`config.mk`:
```
export PLATFORM = ihp-sg13g2
export DESIGN_NAME = mem_port_arbiter
export DESIGN_NICKNAME = d
export VERILOG_FILES = /design/src/rtl/mem_port_arbiter.sv
export SDC_FILE = /design/constraint.sdc
export NUM_CORES = 1
export LEC_CHECK = 0
export BUFFER_PORTS_ARGS = -buffer_cell sg13g2_buf_4
export CELL_PAD_IN_SITES_DETAIL_PLACEMENT = 2
export CELL_PAD_IN_SITES_GLOBAL_PLACEMENT = 2
export CORE_MARGIN = 24
export CORE_UTILIZATION = 22
export DETAILED_ROUTE_END_ITERATION = 16
export PLACE_DENSITY = 0.8
export SKIP_CTS_REPAIR_TIMING = 1
export SYNTH_ARGS = -nofsm -noshare
export SYNTH_HDL_FRONTEND = slang
export SYNTH_SLANG_ARGS = --single-unit
export TNS_END_PERCENT = 30
```
`constraint.sdc`:
```
create_clock -name i_clk -period 1.28 [get_ports i_clk]
set_input_delay 0.064 -clock i_clk [delete_from_list [all_inputs] [get_ports i_clk]]
set_output_delay 0.064 -clock i_clk [all_outputs]
set_load 0.03 [all_outputs]
```
`src/rtl/mem_port_arbiter.sv`:
```
// mem_port_arbiter: round-robin arbiter sharing one single-port sync RAM between
// a host (requester 0) and the compaction engine (requester 1), with per-requester read return.
module mem_port_arbiter #(
    parameter int DEPTH = 32,
    parameter int WIDTH = 8,
    parameter int MAX_HOLD = 64,
    localparam int AW = $clog2(DEPTH)
) (
    input  logic             i_clk,
    input  logic             i_rst_n,
    input  logic             i_req0,
    input  logic             i_rden0,
    input  logic             i_wren0,
    input  logic [AW-1:0]    i_addr0,
    input  logic [WIDTH-1:0] i_wdata0,
    output logic             o_gnt0,
    output logic             o_rvalid0,
    input  logic             i_req1,
    input  logic             i_rden1,
    input  logic             i_wren1,
    input  logic [AW-1:0]    i_addr1,
    input  logic [WIDTH-1:0] i_wdata1,
    output logic             o_gnt1,
    output logic             o_rvalid1,
    output logic [WIDTH-1:0] o_rdata,
    output logic             o_mem_rden,
    output logic             o_mem_wren,
    output logic [AW-1:0]    o_mem_addr,
    output logic [WIDTH-1:0] o_mem_wdata,
    input  logic [WIDTH-1:0] i_mem_rdata
);
    localparam int HW = $clog2(MAX_HOLD);
    localparam logic [1:0] IDLE = 2'd0;
    localparam logic [1:0] OWN0 = 2'd1;
    localparam logic [1:0] OWN1 = 2'd2;
    localparam logic [HW-1:0] HOLD_LAST = HW'(MAX_HOLD - 1);

    logic [1:0] state, state_nxt;
    logic [HW-1:0] hold;
    logic ptr;
    logic fwd0, fwd1, rd0, rd1, hold_done;

    assign o_gnt0 = state == OWN0;
    assign o_gnt1 = state == OWN1;
    assign fwd0 = o_gnt0 & i_req0;
    assign fwd1 = o_gnt1 & i_req1;
    // a write strobe wins over a simultaneous read strobe
    assign rd0 = fwd0 & i_rden0 & ~i_wren0;
    assign rd1 = fwd1 & i_rden1 & ~i_wren1;
    assign o_mem_wren = (fwd0 & i_wren0) | (fwd1 & i_wren1);
    assign o_mem_rden = rd0 | rd1;
    assign o_mem_addr = fwd0 ? i_addr0 : fwd1 ? i_addr1 : '0;
    assign o_mem_wdata = fwd0 ? i_wdata0 : fwd1 ? i_wdata1 : '0;
    assign o_rdata = i_mem_rdata;
    assign hold_done = hold == HOLD_LAST;

    always_comb begin
        state_nxt = state;
        case (state)
            OWN0: state_nxt = !i_req0 ? (i_req1 ? OWN1 : IDLE) : (hold_done && i_req1) ? OWN1 : OWN0;
            OWN1: state_nxt = !i_req1 ? (i_req0 ? OWN0 : IDLE) : (hold_done && i_req0) ? OWN0 : OWN1;
            default: state_nxt = (i_req0 && i_req1) ? (ptr ? OWN1 : OWN0) :
                                 i_req0 ? OWN0 : i_req1 ? OWN1 : IDLE;
        endcase
    end

    // ptr high favours requester 1; the registered valids act as the one-hot read tag
    always_ff @(posedge i_clk or negedge i_rst_n) begin
        if (!i_rst_n) begin
            state     <= IDLE;
            hold      <= '0;
            ptr       <= 1'b0;
            o_rvalid0 <= 1'b0;
            o_rvalid1 <= 1'b0;
        end else begin
            state     <= state_nxt;
            hold      <= (state_nxt != state) ? '0 : (state != IDLE && !hold_done) ? hold + 1'b1 : hold;
            if (state != IDLE && state_nxt != state)
                ptr <= state == OWN0;
            o_rvalid0 <= rd0;
            o_rvalid1 <= rd1;
        end
    end
endmodule

```
`ihp-sg13g2_excerpts/config.mk`:
```
# Some lines of ihp-sg13g2/config.mk
# A value set with ?= is a default, which the design's own settings replace.
export DONT_USE_CELLS += \
sg13g2_lgcp_1 \
sg13g2_sighold \
sg13g2_slgcp_1 \
sg13g2_dfrbp_2
export MIN_ROUTING_LAYER    ?= Metal2
export MAX_ROUTING_LAYER    ?= Metal5
```
`ihp-sg13g2_excerpts/tech.lef`:
```
# Some lines of ihp-sg13g2/lef/sg13g2_tech.lef
LAYER Metal1
  TYPE ROUTING ;
  DIRECTION HORIZONTAL ;
  PITCH 0.42 ;
  WIDTH 0.16 ;
END Metal1
LAYER Metal2
  TYPE ROUTING ;
  DIRECTION VERTICAL ;
  PITCH 0.48 ;
  WIDTH 0.20 ;
END Metal2
LAYER Metal3
  TYPE ROUTING ;
  DIRECTION HORIZONTAL ;
  PITCH 0.42 ;
  WIDTH 0.20 ;
END Metal3
LAYER Metal4
  TYPE ROUTING ;
  DIRECTION VERTICAL ;
  PITCH 0.48 ;
  WIDTH 0.20 ;
END Metal4
LAYER Metal5
  TYPE ROUTING ;
  DIRECTION HORIZONTAL ;
  PITCH 0.42 ;
  WIDTH 0.20 ;
END Metal5
# Some lines of ihp-sg13g2/lef/sg13g2_stdcell.lef
SITE CoreSite
  CLASS CORE ;
  SIZE 0.48 BY 3.78 ;
END CoreSite
```
`ihp-sg13g2_excerpts/setRC.tcl`:
```
# Some lines of ihp-sg13g2/setRC.tcl
# kohm/um and pF/um, for estimates until the routed wires are extracted.
set_layer_rc -layer Metal2 -resistance 2.53519E-03 -capacitance 1.69121E-04
set_layer_rc -layer Metal3 -resistance 1.54329E-03 -capacitance 1.82832E-04
set_layer_rc -layer Metal4 -resistance 6.31424E-04 -capacitance 1.66454E-04
set_layer_rc -layer Metal5 -resistance 6.84051E-04 -capacitance 8.57431E-05
set_wire_rc -signal -resistance 2.07259E-03 -capacitance 1.73072E-04
set_wire_rc -clock -resistance 2.48603E-03 -capacitance 1.44812E-04
```
`ihp-sg13g2_excerpts/cells.lib`:
```
/* Parts of the Liberty data used for synthesis and timing (excerpt, values as in the source).
   Cells: for some kinds of gate, the type with the most instances after synthesis of the first run.
   It also covers part of the worst setup path after layout of the first run. Some of that path's
   arcs have their delay table, in full. The other tables are samples, cut to their first index
   points. Other cells, attributes and tables are omitted. */
/* ihp-sg13g2/lib/sg13g2_stdcell_typ_1p20V_25C.lib */
library (sg13g2_stdcell_typ_1p20V_25C) {
  delay_model : table_lookup;
  capacitive_load_unit (1,pf);
  leakage_power_unit : "1pW";
  time_unit : "1ns";
  voltage_unit : "1V";
  input_threshold_pct_fall : 50;
  input_threshold_pct_rise : 50;
  nom_temperature : 25;
  nom_voltage : 1.2;
  output_threshold_pct_fall : 50;
  output_threshold_pct_rise : 50;
  slew_lower_threshold_pct_fall : 20;
  slew_lower_threshold_pct_rise : 20;
  slew_upper_threshold_pct_fall : 80;
  slew_upper_threshold_pct_rise : 80;
  operating_conditions (sg13g2_stdcell_typ_1p20V_25C) {
    process : 1;
    temperature : 25;
    voltage : 1.2;
  }
  lu_table_template (TIMING_DELAY_7x7ds1) {
    variable_1 : input_net_transition;
    variable_2 : total_output_net_capacitance;
  }
  power_lut_template (passive_POWER_7x1ds1) {
    variable_1 : input_transition_time;
  }
  cell (sg13g2_a22oi_1) {
    area : 10.8486;
    cell_leakage_power : 138.865;
    pin (Y) {
      direction : "output";
      function : "!((A1*A2)+(B1*B2))";
      max_capacitance : 0.3;
    }
    pin (A1) {
      direction : "input";
      capacitance : 0.00310361;
      rise_capacitance : 0.00308057;
      fall_capacitance : 0.00312665;
    }
    pin (A2) {
      direction : "input";
      capacitance : 0.00309569;
      rise_capacitance : 0.00314706;
      fall_capacitance : 0.00304433;
    }
    pin (B1) {
      direction : "input";
      capacitance : 0.00303787;
      rise_capacitance : 0.00317505;
      fall_capacitance : 0.0029007;
    }
    pin (B2) {
      direction : "input";
      capacitance : 0.00301539;
      rise_capacitance : 0.00307879;
      fall_capacitance : 0.002952;
    }
  }
  cell (sg13g2_buf_1) {
    area : 7.2576;
    cell_leakage_power : 110.317;
    pin (X) {
      direction : "output";
      function : "A";
      max_capacitance : 0.3;
    }
    pin (A) {
      direction : "input";
      capacitance : 0.00226339;
      rise_capacitance : 0.00229273;
      fall_capacitance : 0.00223405;
    }
  }
  cell (sg13g2_buf_4) {
    area : 14.5152;
    pin (X) {
      direction : "output";
      function : "A";
      max_capacitance : 1.2;
      timing () {
        related_pin : "A";
        timing_sense : positive_unate;
        timing_type : combinational;
        cell_rise (TIMING_DELAY_7x7ds1) {
          index_1 ("0.0186, 0.0966, 0.174, 0.3294, 0.6408, 1.263, 2.5074");
          index_2 ("0.001, 0.0936, 0.156, 0.2592, 0.432, 0.72, 1.2");
          values ( \
            "0.0708627, 0.146472, 0.190494, 0.262318, 0.382614, 0.582578, 0.915767", \
            "0.112562, 0.189354, 0.233147, 0.305124, 0.425221, 0.625319, 0.958699", \
            "0.142069, 0.221334, 0.264958, 0.336668, 0.456993, 0.657009, 0.989728", \
            "0.186016, 0.270647, 0.313167, 0.384914, 0.504516, 0.704125, 1.03711", \
            "0.250398, 0.343617, 0.387176, 0.458528, 0.576566, 0.774763, 1.10751", \
            "0.343592, 0.452729, 0.497676, 0.567669, 0.685707, 0.882699, 1.21466", \
            "0.476174, 0.609273, 0.659483, 0.731131, 0.84833, 1.04444, 1.3752" \
          );
        }
      }
    }
    pin (A) {
      direction : "input";
      capacitance : 0.00370215;
      rise_capacitance : 0.0038592;
      fall_capacitance : 0.00354511;
    }
  }
  cell (sg13g2_dfrbpq_1) {
    area : 48.9888;
    cell_leakage_power : 510.516;
    pin (Q) {
      direction : "output";
      function : "IQ";
      max_capacitance : 0.3;
    }
    pin (CLK) {
      direction : "input";
      capacitance : 0.00276968;
      rise_capacitance : 0.00296935;
      fall_capacitance : 0.00253673;
      internal_power () {
        rise_power (passive_POWER_7x1ds1) {
          index_1 ("0.0186, 0.0966");
          values ( \
            "0.0110468, 0.0106605" \
          );
        }
      }
    }
    pin (D) {
      direction : "input";
      capacitance : 0.00141962;
      rise_capacitance : 0.00140953;
      fall_capacitance : 0.00142972;
    }
    pin (RESET_B) {
      direction : "input";
      capacitance : 0.00508666;
      rise_capacitance : 0.00509659;
      fall_capacitance : 0.00507838;
    }
    ff (IQ,IQN) {
      clear : "RESET_B'";
      clocked_on : "CLK";
      next_state : "D";
    }
  }
  cell (sg13g2_inv_1) {
    area : 5.4432;
    cell_leakage_power : 63.0032;
    pin (Y) {
      direction : "output";
      function : "!(A)";
      max_capacitance : 0.3;
    }
    pin (A) {
      direction : "input";
      capacitance : 0.00286745;
      rise_capacitance : 0.0029192;
      fall_capacitance : 0.00281571;
    }
  }
  cell (sg13g2_nor3_1) {
    area : 9.072;
    cell_leakage_power : 95.0841;
    pin (Y) {
      direction : "output";
      function : "!(A+B+C)";
      max_capacitance : 0.3;
    }
    pin (A) {
      direction : "input";
      capacitance : 0.00301098;
      rise_capacitance : 0.00297013;
      fall_capacitance : 0.00305182;
    }
    pin (B) {
      direction : "input";
      capacitance : 0.00302226;
      rise_capacitance : 0.00301265;
      fall_capacitance : 0.00303188;
    }
    pin (C) {
      direction : "input";
      capacitance : 0.00289876;
      rise_capacitance : 0.00297618;
      fall_capacitance : 0.00282134;
    }
  }
  cell (sg13g2_or2_1) {
    area : 9.072;
    pin (X) {
      direction : "output";
      function : "(A+B)";
      max_capacitance : 0.3;
      timing () {
        related_pin : "B";
        timing_sense : positive_unate;
        timing_type : combinational;
        cell_rise (TIMING_DELAY_7x7ds1) {
          index_1 ("0.0186, 0.0966, 0.174, 0.3294, 0.6408, 1.263, 2.5074");
          index_2 ("0.001, 0.0234, 0.039, 0.0648, 0.108, 0.18, 0.3");
          values ( \
            "0.0521907, 0.117816, 0.161141, 0.232647, 0.352077, 0.551049, 0.882594", \
            "0.0863646, 0.152687, 0.196159, 0.267878, 0.387377, 0.586647, 0.917926", \
            "0.107793, 0.174958, 0.218268, 0.289655, 0.40913, 0.608383, 0.940146", \
            "0.137422, 0.208057, 0.251153, 0.322367, 0.44155, 0.640166, 0.97187", \
            "0.17784, 0.256269, 0.299015, 0.369789, 0.488455, 0.687615, 1.01918", \
            "0.228646, 0.320902, 0.363674, 0.434384, 0.553135, 0.751489, 1.08225", \
            "0.29044, 0.405485, 0.452266, 0.524548, 0.644337, 0.84397, 1.17449" \
          );
        }
      }
    }
    pin (A) {
      direction : "input";
      capacitance : 0.00246875;
      rise_capacitance : 0.0024593;
      fall_capacitance : 0.00247819;
    }
    pin (B) {
      direction : "input";
      capacitance : 0.00229712;
      rise_capacitance : 0.00234896;
      fall_capacitance : 0.00224527;
    }
  }
}
```
After elaboration in Yosys (flattened, before gate mapping). Index checks and enable logic that the tools add are counted.

Add/subtract/negate cells: 1. Bitwise operators: 12. Reduce and logical (&&, ||, !) cells: 8. Multiplexer cells: 16. Eq/ne operators: 4.

Operator list (number): 2-to-1 mux 2 bit (8); 2-to-1 mux 8 bit (2); 2-to-1 mux 6 bit (2); 2-to-1 mux 5 bit (2); AND 1 bit (8); adder 6 x 1 -> 6 bit (second input constant) (1); equality test 6 bit (second input constant) (1); logical AND 1 bit (5); one-hot mux 2 bit (2 select lines) (1); nonzero test 2 bit (2); equality test 2 x 1 -> 1 bit (second input constant) (1); equality test 2 bit (second input constant) (1); inequality test 2 bit (1); inverter 1 bit (2); bitwise OR 1 bit (2); logical NOT 1 bit (1); 2-to-1 mux 1 bit (1).

Output and inout bits: 27. Word-level logic and storage cells: 46. Bits in registers: 11. Bits of input ports: 42.

Depth between registers and ports, before layout. Gate-level depths: netlist of the first run.

Depth in word-level cells: 7. Mapped depth: 7. Mapped depth without buffers: 4.

Worst setup path after synthesis of the first run. OpenSTA, ideal clock, no wires.

Path kind: reg2out. Start: register state[0]. End: output port o_mem_addr[1]. Data arrival time: 1.113 ns. Cell stages (with the launch flop): 8. Path buffers: 3. Setup slack: 0.103 ns. Required time: 1.216 ns. Path through: dfrbpq_1 -> buf_2 -> nor2b_1 -> and2_1 -> buf_2 -> buf_2 -> a22oi_1 -> inv_1.

Elaborated cells between the ends (all ways): 6. Classes of those cells: eq/ne (2); mux (2); bitwise (2).

RTL lines: from (decl) (line 38) `logic [1:0] state, state_nxt;`; from (signal assigned) (line 76) `state <= state_nxt;`; equality test 2 x 1 -> 1 bit (line 43) `assign o_gnt0 = state == OWN0;`; named net o_gnt0 (line 16) `output logic o_gnt0,`; AND 1 bit (line 45) `assign fwd0 = o_gnt0 & i_req0;`; 2-to-1 mux 5 bit (line 52) `assign o_mem_addr = fwd0 ? i_addr0 : fwd1 ? i_addr1 : '0;`; to (decl) (line 28) `output logic [AW-1:0] o_mem_addr,`.

The timed path passes the listed nets, and every way through them passes these cells.

Worst setup path after layout of the first run.
Start: register state[0]. End: output port o_mem_rden.

Cells in the longest elaborated chain, start to end: 5. Elaborated cells between the ends (all ways): 9. Classes of those cells: eq/ne (2); bitwise (7).

RTL lines: equality test 2 x 1 -> 1 bit (line 43); AND 1 bit (line 45); AND 1 bit (2 in series) (line 48) `assign rd0 = fwd0 & i_rden0 & ~i_wren0;`; named net rd0 (line 41) `logic fwd0, fwd1, rd0, rd1, hold_done;`; bitwise OR 1 bit (line 51) `assign o_mem_rden = rd0 | rd1;`; to (decl) (line 26) `output logic o_mem_rden,`.

The timed path passes the listed nets, and every way through them passes these cells.

The excerpt's cells in the synthesized netlist of the first run.
Instances and area: inv_1 (number 17, total area 92.5 µm²); a22oi_1 (number 14, total area 151.9 µm²); dfrbpq_1 (number 11, total area 538.9 µm²); buf_1 (number 9, total area 65.3 µm²); nor3_1 (number 7, total area 63.5 µm²); or2_1 (number 1, total area 9.1 µm²); types not in the excerpt (18) (number 52, total area 526.2 µm²); total (number 111, total area 1447.4 µm²).

Cell delays on the worst setup path of the routed design of the first run. Loads are pin plus wire capacitance. Wire resistance can move a delay away from a plain table lookup.

Path kind: reg2out. Launch clock arrival: 0.1770 ns.

Arc by arc: dfrbpq_2 (arc CLK to Q, transitions rise to rise, input wire delay 0.0000 ns, input transition 0.0493 ns, load 0.0329 pF, cell delay 0.2321 ns, arrival at the output 0.4091 ns); nor2b_2 (arc B_N to Y, transitions rise to rise, input wire delay 0.0002 ns, input transition 0.0774 ns, load 0.0114 pF, cell delay 0.1380 ns, arrival at the output 0.5473 ns); and2_2 (arc B to X, transitions rise to rise, input wire delay 0.0001 ns, input transition 0.0787 ns, load 0.0450 pF, cell delay 0.1870 ns, arrival at the output 0.7344 ns); buf_8 (arc A to X, transitions rise to rise, input wire delay 0.0008 ns, input transition 0.1068 ns, load 0.0372 pF, cell delay 0.1112 ns, arrival at the output 0.8464 ns); and2_1 (arc A to X, transitions rise to rise, input wire delay 0.0006 ns, input transition 0.0346 ns, load 0.0055 pF, cell delay 0.0868 ns, arrival at the output 0.9337 ns); or2_1 (arc B to X, transitions rise to rise, input wire delay 0.0000 ns, input transition 0.0355 ns, load 0.0049 pF, cell delay 0.0712 ns, arrival at the output 1.0049 ns); buf_4 (arc A to X, transitions rise to rise, input wire delay 0.0000 ns, input transition 0.0304 ns, load 0.0329 pF, cell delay 0.1031 ns, arrival at the output 1.1080 ns).

Data arrival time: 1.1086 ns. Required time: 1.2160 ns. Setup slack: 0.1074 ns.

==> flow_summary_export.csv, run 1 <==
group,metric,value,unit
outcome,status,"finished, final reports clean",
synthesis,ys_types,24,
routing,wirelength,4920,um
floorplan,die_height,129,um
routing,drt_pre_antenna_iters,4,
global_route,overflow,0,
sta,finalSetupViolations,0,
synthesis,yosysWarnings,1,
pwr,power.density,476,nW/um2
clock_network,clk_latency,0.18,ns
sta,finalCritPeriodShare,91.6,%
finish,stdcell_count,159,
routing,post_drt_wl_per_cell,30.9,um
synthesis,synth_seq_area_share,37.2,%
critical_path,crit_type,"reg -> out",
floorplan,core_area,6130,um2
synthesis,syn_avg_cell_area,13.0,um2
critical_path,crit_fanout,8,
pwr,p_int,766,uW
worst_hold_path,hold_path.class,"in -> reg",
sta,drv_fanout,0,
critical_path,cp_data_arrival_time,1.11,ns
clock_network,path_clk_slew,0.05,ns
sta,final.setup.tns,0,ns
run,cap_violations,0,
global_route,grt_pass1_vias,1050,
global_route,grt_max_degree,9,
pwr,ir_worst_vdd,3.18,mV
floorplan,start_util,23.6,%
pwr,power_frac_clock,16.3,%
sta,relSlewSlack,91.3,%
global_route,antenna_found_initial,0,
routing,drtIter0Drc,27,
synthesis,synth_top_flop_cell,"dfrbpq_1",
finish,area_growth,51.6,%
floorplan,rows,20,
sta,fin_skew,0.00834,ns
floorplan,dieWidth,129,um
critical_path,critPathLaunchType,"flip-flop",
routing,vias,896,
sta,hold_viol,0,
floorplan,fp.dieArea,16700,um2
clock_network,cts_made_buffers,3,
clock_network,cts_root_buf,"buf_4",
floorplan,nWellTaps,0,
clock_network,h-tree-depth,1,
routing,drc,0,
critical_path,end_kind,"primary output",
finish,fin_nets,202,
routing,vias_per_cell,5.64,
global_route,grtUsageTotal,4.12,%
floorplan,io-pin-count,69,
clock_network,clock_sinks,11,
pwr,power,1050,uW
finish,diodes,0,
place,gp_congestion,0.573,
finish,layout-drive-gt1-share,38.4,%
routing,detail-route-antenna-nets,0,
sta,layout_min_cycle_time,1.17,ns
sta,worst_pin_slew,0.218,ns
pwr,comb_power_share,32.1,%
clock_network,tritoncts,"built",
synthesis,synthCells,111,
place,dpl.cell_count,155,
sta,rsz0062_at_grt,"no",
pwr,p_sw,279,uW
pwr,leakagePower,0.257,uW
global_route,grt_pass1_wl,7320,um
synthesis,ys_seq_elements,11,
synthesis,synth_fp_nets,153,
pwr,power_frac_seq,51.6,%
clock_network,clock_path_buffers,2,
place,placement.io_buffers,52,
place,place_hpwl,4310,um
sta,max_freq,853,MHz
critical_path,worstPathRequired,1.22,ns
pwr,p_sw_share,26.7,%
synthesis,syn_area,1450,um2
sta,slew_violations,0,
area by class of cell:
cell class,count,area (um2)
clock buffers,3,43.5
multi-input cells,69,697
fillers,434,3940
repair buffers,58,816
clock inverters,1,5.44
flip-flops and latches,11,541
inverters,17,92.5
critical path, cell delays in order (launching register included):
cell and delay (ns):
dfrbpq_2 0.23, nor2b_2 0.14, and2_2 0.19, buf_8 0.11, and2_1 0.09, or2_1 0.07, buf_4 0.10
per-stage QoR:
stage / setup slack, ns / hold slack (ns) / area, um2 / util [%]
2_1_floorplan: 0.103 / 0.154 / 1450 / -
3_3_place_gp: 0.157 / 0.128 / 2140 / 34.9
3_5_place_dp: 0.136 / 0.128 / 2140 / 34.9
4_1_cts: -0.0574 / 0.0500 / 2190 / 35.7
5_1_grt: 0.0400 / 0.0537 / 2200 / 35.8
6_report: 0.107 / 0.0514 / 2200 / 35.8
sequential cells by signal (all words and copies together) (netlist names):
name,cells
hold,6
o_rvalid0,1
o_rvalid1,1
ptr,1
state,2
final timing paths:
path,start,endpoint,slack (ns),cells past startpoint
max reg2reg,hold[2],hold[3],0.13,5
max,state[0],o_mem_rden,0.11,6
min in group asynchronous,i_rst_n,state[0],0.07,1
min,i_req1,state[1],0.05,2
min reg2reg,hold[5],hold[5],0.34,2
max in group asynchronous,i_rst_n,o_rvalid1,0.92,2
logic make-up after synthesis:
group	after synthesis	synth area share, %
buffers and inverters	31	15.0
and+or+nand+nor	44	29.0
muxes	1	1.38
DFF	11	37.2
AOI/OAI and AO/OA	24	17.4
per-layer routing:
layer	vias up	GRT usage [%]	wire [um]
Metal1	478	-	-
Metal2	410	8.53	2170
Metal3	8	7.83	2670
Metal4	0	0.200	69
Metal5	-	0	0
synthesized netlist by cell type (2+ instances only):
library cell	n	area, um2
nor2_1	4	29.0
nand2b_1	4	36.3
a22oi_1	14	152
nor3_1	7	63.5
nand4_1	2	21.8
and3_1	3	38.1
nand3_1	6	54.4
buf_2	4	36.3
o21ai_1	3	27.2
nand2_1	2	14.5
dfrbpq_1	11	539
nor2b_1	5	45.4
and4_1	2	29.0
inv_1	17	92.5
buf_1	9	65.3
a21oi_1	5	45.4
and2_1	6	54.4
power by group through the flow:
| stage | logic, uW | clock network [uW] | registers (uW) |
|---|---|---|---|
| after floorplan | 186 | 0 | 532 |
| after global placement | 326 | 0 | 540 |
| after detailed placement | 336 | 0 | 544 |
| after CTS | 337 | 176 | 537 |
| after global routing | 363 | 187 | 543 |
| final | 335 | 171 | 539 |
cells in the final DEF (no fill, tap or decap), types with 4 or more instances in the layout:
| master | n |
|---|---|
| buf_1 | 4 |
| inv_1 | 18 |
| nand2b_1 | 4 |
| a21oi_1 | 5 |
| nand3_1 | 6 |
| dfrbpq_1 | 10 |
| nor2b_1 | 4 |
| and2_1 | 5 |
| nor3_1 | 7 |
| nor2_1 | 4 |
| a22oi_1 | 14 |
| buf_4 | 55 |
Note: power is estimated with default switching activity, not from simulation.
==> run 2, diff against run 1 <==
--- a/config.mk
+++ b/config.mk
@@ -8,6 +8,7 @@
 export BUFFER_PORTS_ARGS = -buffer_cell sg13g2_buf_4
 export CELL_PAD_IN_SITES_DETAIL_PLACEMENT = 2
 export CELL_PAD_IN_SITES_GLOBAL_PLACEMENT = 2
+export CORE_ASPECT_RATIO = 0.8
 export CORE_MARGIN = 24
 export CORE_UTILIZATION = 22
 export DETAILED_ROUTE_END_ITERATION = 16
==> run 2 against run 1 <==
Clock-buffer cell count did not move; critical path depth unchanged; sequential cell count did not move; die area grew 0.29%; hold slack improved by 0.020 ns; maximum frequency is 0.39% lower; critical path type unchanged; highest routed layer unchanged.
==> flow_summary_export.csv, run 2 (synthesis gave the netlist of run 1 again) <==
group,metric,value,unit
routing,wirelength,5400,um
sta,drv_fanout,0,
clock_network,clk_latency,0.17,ns
finish,regMostFlops,"hold",
floorplan,core_area,6140,um2
sta,hold_viol,0,
routing,vias_per_cell,5.84,
clock_network,h-tree-depth,1,
critical_path,cp_cell_sequence,"nor2b_1 -> and2_1 -> buf_1 -> a22oi_1 -> inv_1 -> buf_4",
floorplan,nWellTaps,0,
global_route,overflow,0,
floorplan,rows,18,
global_route,grtUsageTotal,4.50,%
sta,finalCritPeriodShare,92.0,%
worst_hold_path,hp-start,"i_req1",
pwr,comb_power_share,32.6,%
critical_path,cp_data_arrival_time,1.11,ns
routing,drt_pre_antenna_iters,4,
clock_network,tritoncts,"built",
routing,dr.max_layer_used,"Metal4",
floorplan,fp.dieArea,16700,um2
finish,layout-drive-gt1-share,37.9,%
sta,fin_skew,0.000208,ns
clock_network,cts_made_buffers,3,
pwr,leakagePower,0.257,uW
floorplan,die_height,121,um
critical_path,worstPathRequired,1.22,ns
sta,slew_violations,0,
critical_path,reg2reg_from,"hold[4]",
routing,post_drt_wl_per_cell,33.5,um
pwr,ir_worst_vdd,2.51,mV
pwr,p_int,765,uW
finish,finish.utilization,35.8,%
critical_path,end_kind,"primary output",
pwr,p_sw,282,uW
finish,layout_common_cells,"buf_4 (55), inv_1 (18), a22oi_1 (14)",
finish,fin_nets,204,
pwr,p_sw_share,26.9,%
critical_path,crit_start,"state[0]",
routing,drt-metal2-wl,3430,um
clock_network,cts_root_buf,"buf_4",
clock_network,path_clk_slew,0.04,ns
critical_path,r2r_slack,0.14,ns
critical_path,critPathLaunchType,"flip-flop",
global_route,grt_pass1_vias,1036,
run,cap_violations,0,
sta,rsz0062_at_grt,"no",
sta,holdWs,0.0718,ns
outcome,status,"finished, final reports clean",
global_route,grt_pass1_wl,8130,um
routing,drtIter0Drc,24,
sta,relSlewSlack,90.6,%
sta,max_freq,849,MHz
finish,diodes,0,
routing,detail-route-antenna-nets,0,
routing,vias,940,
routing,wl_metal4,34,um
global_route,grt_max_degree,9,
critical_path,slowest_stage,"dfrbpq_2",
pwr,power_frac_clock,15.8,%
critical_path,cpPeakStageDelay,0.22,ns
floorplan,start_util,23.6,%
clock_network,clock_path_buffers,2,
routing,wl_metal3,1930,um
finish,final_common_cell,"buf_4",
place,placement.io_buffers,52,
sta,worst_pin_slew,0.235,ns
routing,drc,0,
sta,finalSetupViolations,0,
place,gp_congestion,0.514,
pwr,power_frac_seq,51.6,%
worst_hold_path,hold_path.class,"in -> reg",
pwr,power.density,477,nW/um2
critical_path,crit_fanout,8,
sta,layout_min_cycle_time,1.18,ns
finish,stdcell_count,161,
finish,largest_reg_flops,6,
clock_network,clock_sinks,11,
critical_path,crit_type,"reg -> out",
floorplan,dieWidth,139,um
floorplan,io-pin-count,69,
place,place_hpwl,4770,um
place,dpl.cell_count,157,
finish,area_growth,51.6,%
finish,largestRegisters,"hold x6, state x2",
global_route,antenna_found_initial,0,
## run 2: cell count changes in the layout (fill, tap and decap cells not counted)
cell / change
buf_1: +1
buf_2: +2
and2_2: -1
and2_1: +1
buf_8: -1
## run 2: final cells by class
| class | instances | area, um2 |
|---|---|---|
| clock buffers | 3 | 43.5 |
| clock inverters | 1 | 5.44 |
| fillers | 436 | 3940 |
| inverters | 17 | 92.5 |
| multi-input cells | 69 | 695 |
| flip-flops and latches | 11 | 541 |
| repair buffers | 60 | 818 |
## run 2: path summary, 6_finish.rpt
kind | endpoint | cells after the start
setup / recovery | o_mem_wdata[2] | 6
hold / removal | state[1] | 2
setup reg to reg | hold[0] | 5
hold reg to reg | hold[5] | 2
max in group asynchronous | o_rvalid0 | 2
min in group asynchronous | state[0] | 1
## run 2: per-stage QoR
step | area [um2] | worst slack [ns] | setup TNS [ns] | power, uW
floorplan | 1450 | 0.103 | 0 | 718
global placement | 2140 | 0.189 | 0 | 867
detailed placement | 2140 | 0.0945 | 0 | 884
CTS | 2180 | -0.0573 | -0.0582 | 1050
global route | 2200 | 0.0234 | 0 | 1100
finish | 2200 | 0.103 | 0 | 1050
## run 2: per-layer routing
metal	up-vias	GRT usage, %
Metal5	-	0
Metal3	6	5.72
Metal1	481	-
Metal2	453	13.4
Metal4	0	0
## run 2: worst max-delay path, delay by kind of cell, from the launching register on
kind                   cells  cell delay [ns]
AOI/OAI and AO/OA          1             0.12
and+or+nand+nor            2             0.25
buffers and inverters      3             0.35
DFF                        1             0.22
## run 2: power by group through the flow
stage | Sequential [uW] | Combinational [uW] | Clock (uW)
after detailed placement | 544 | 340 | 0
final | 541 | 341 | 165
after global routing | 546 | 370 | 185
after CTS | 539 | 341 | 171
after floorplan | 532 | 186 | 0
after global placement | 542 | 326 | 0
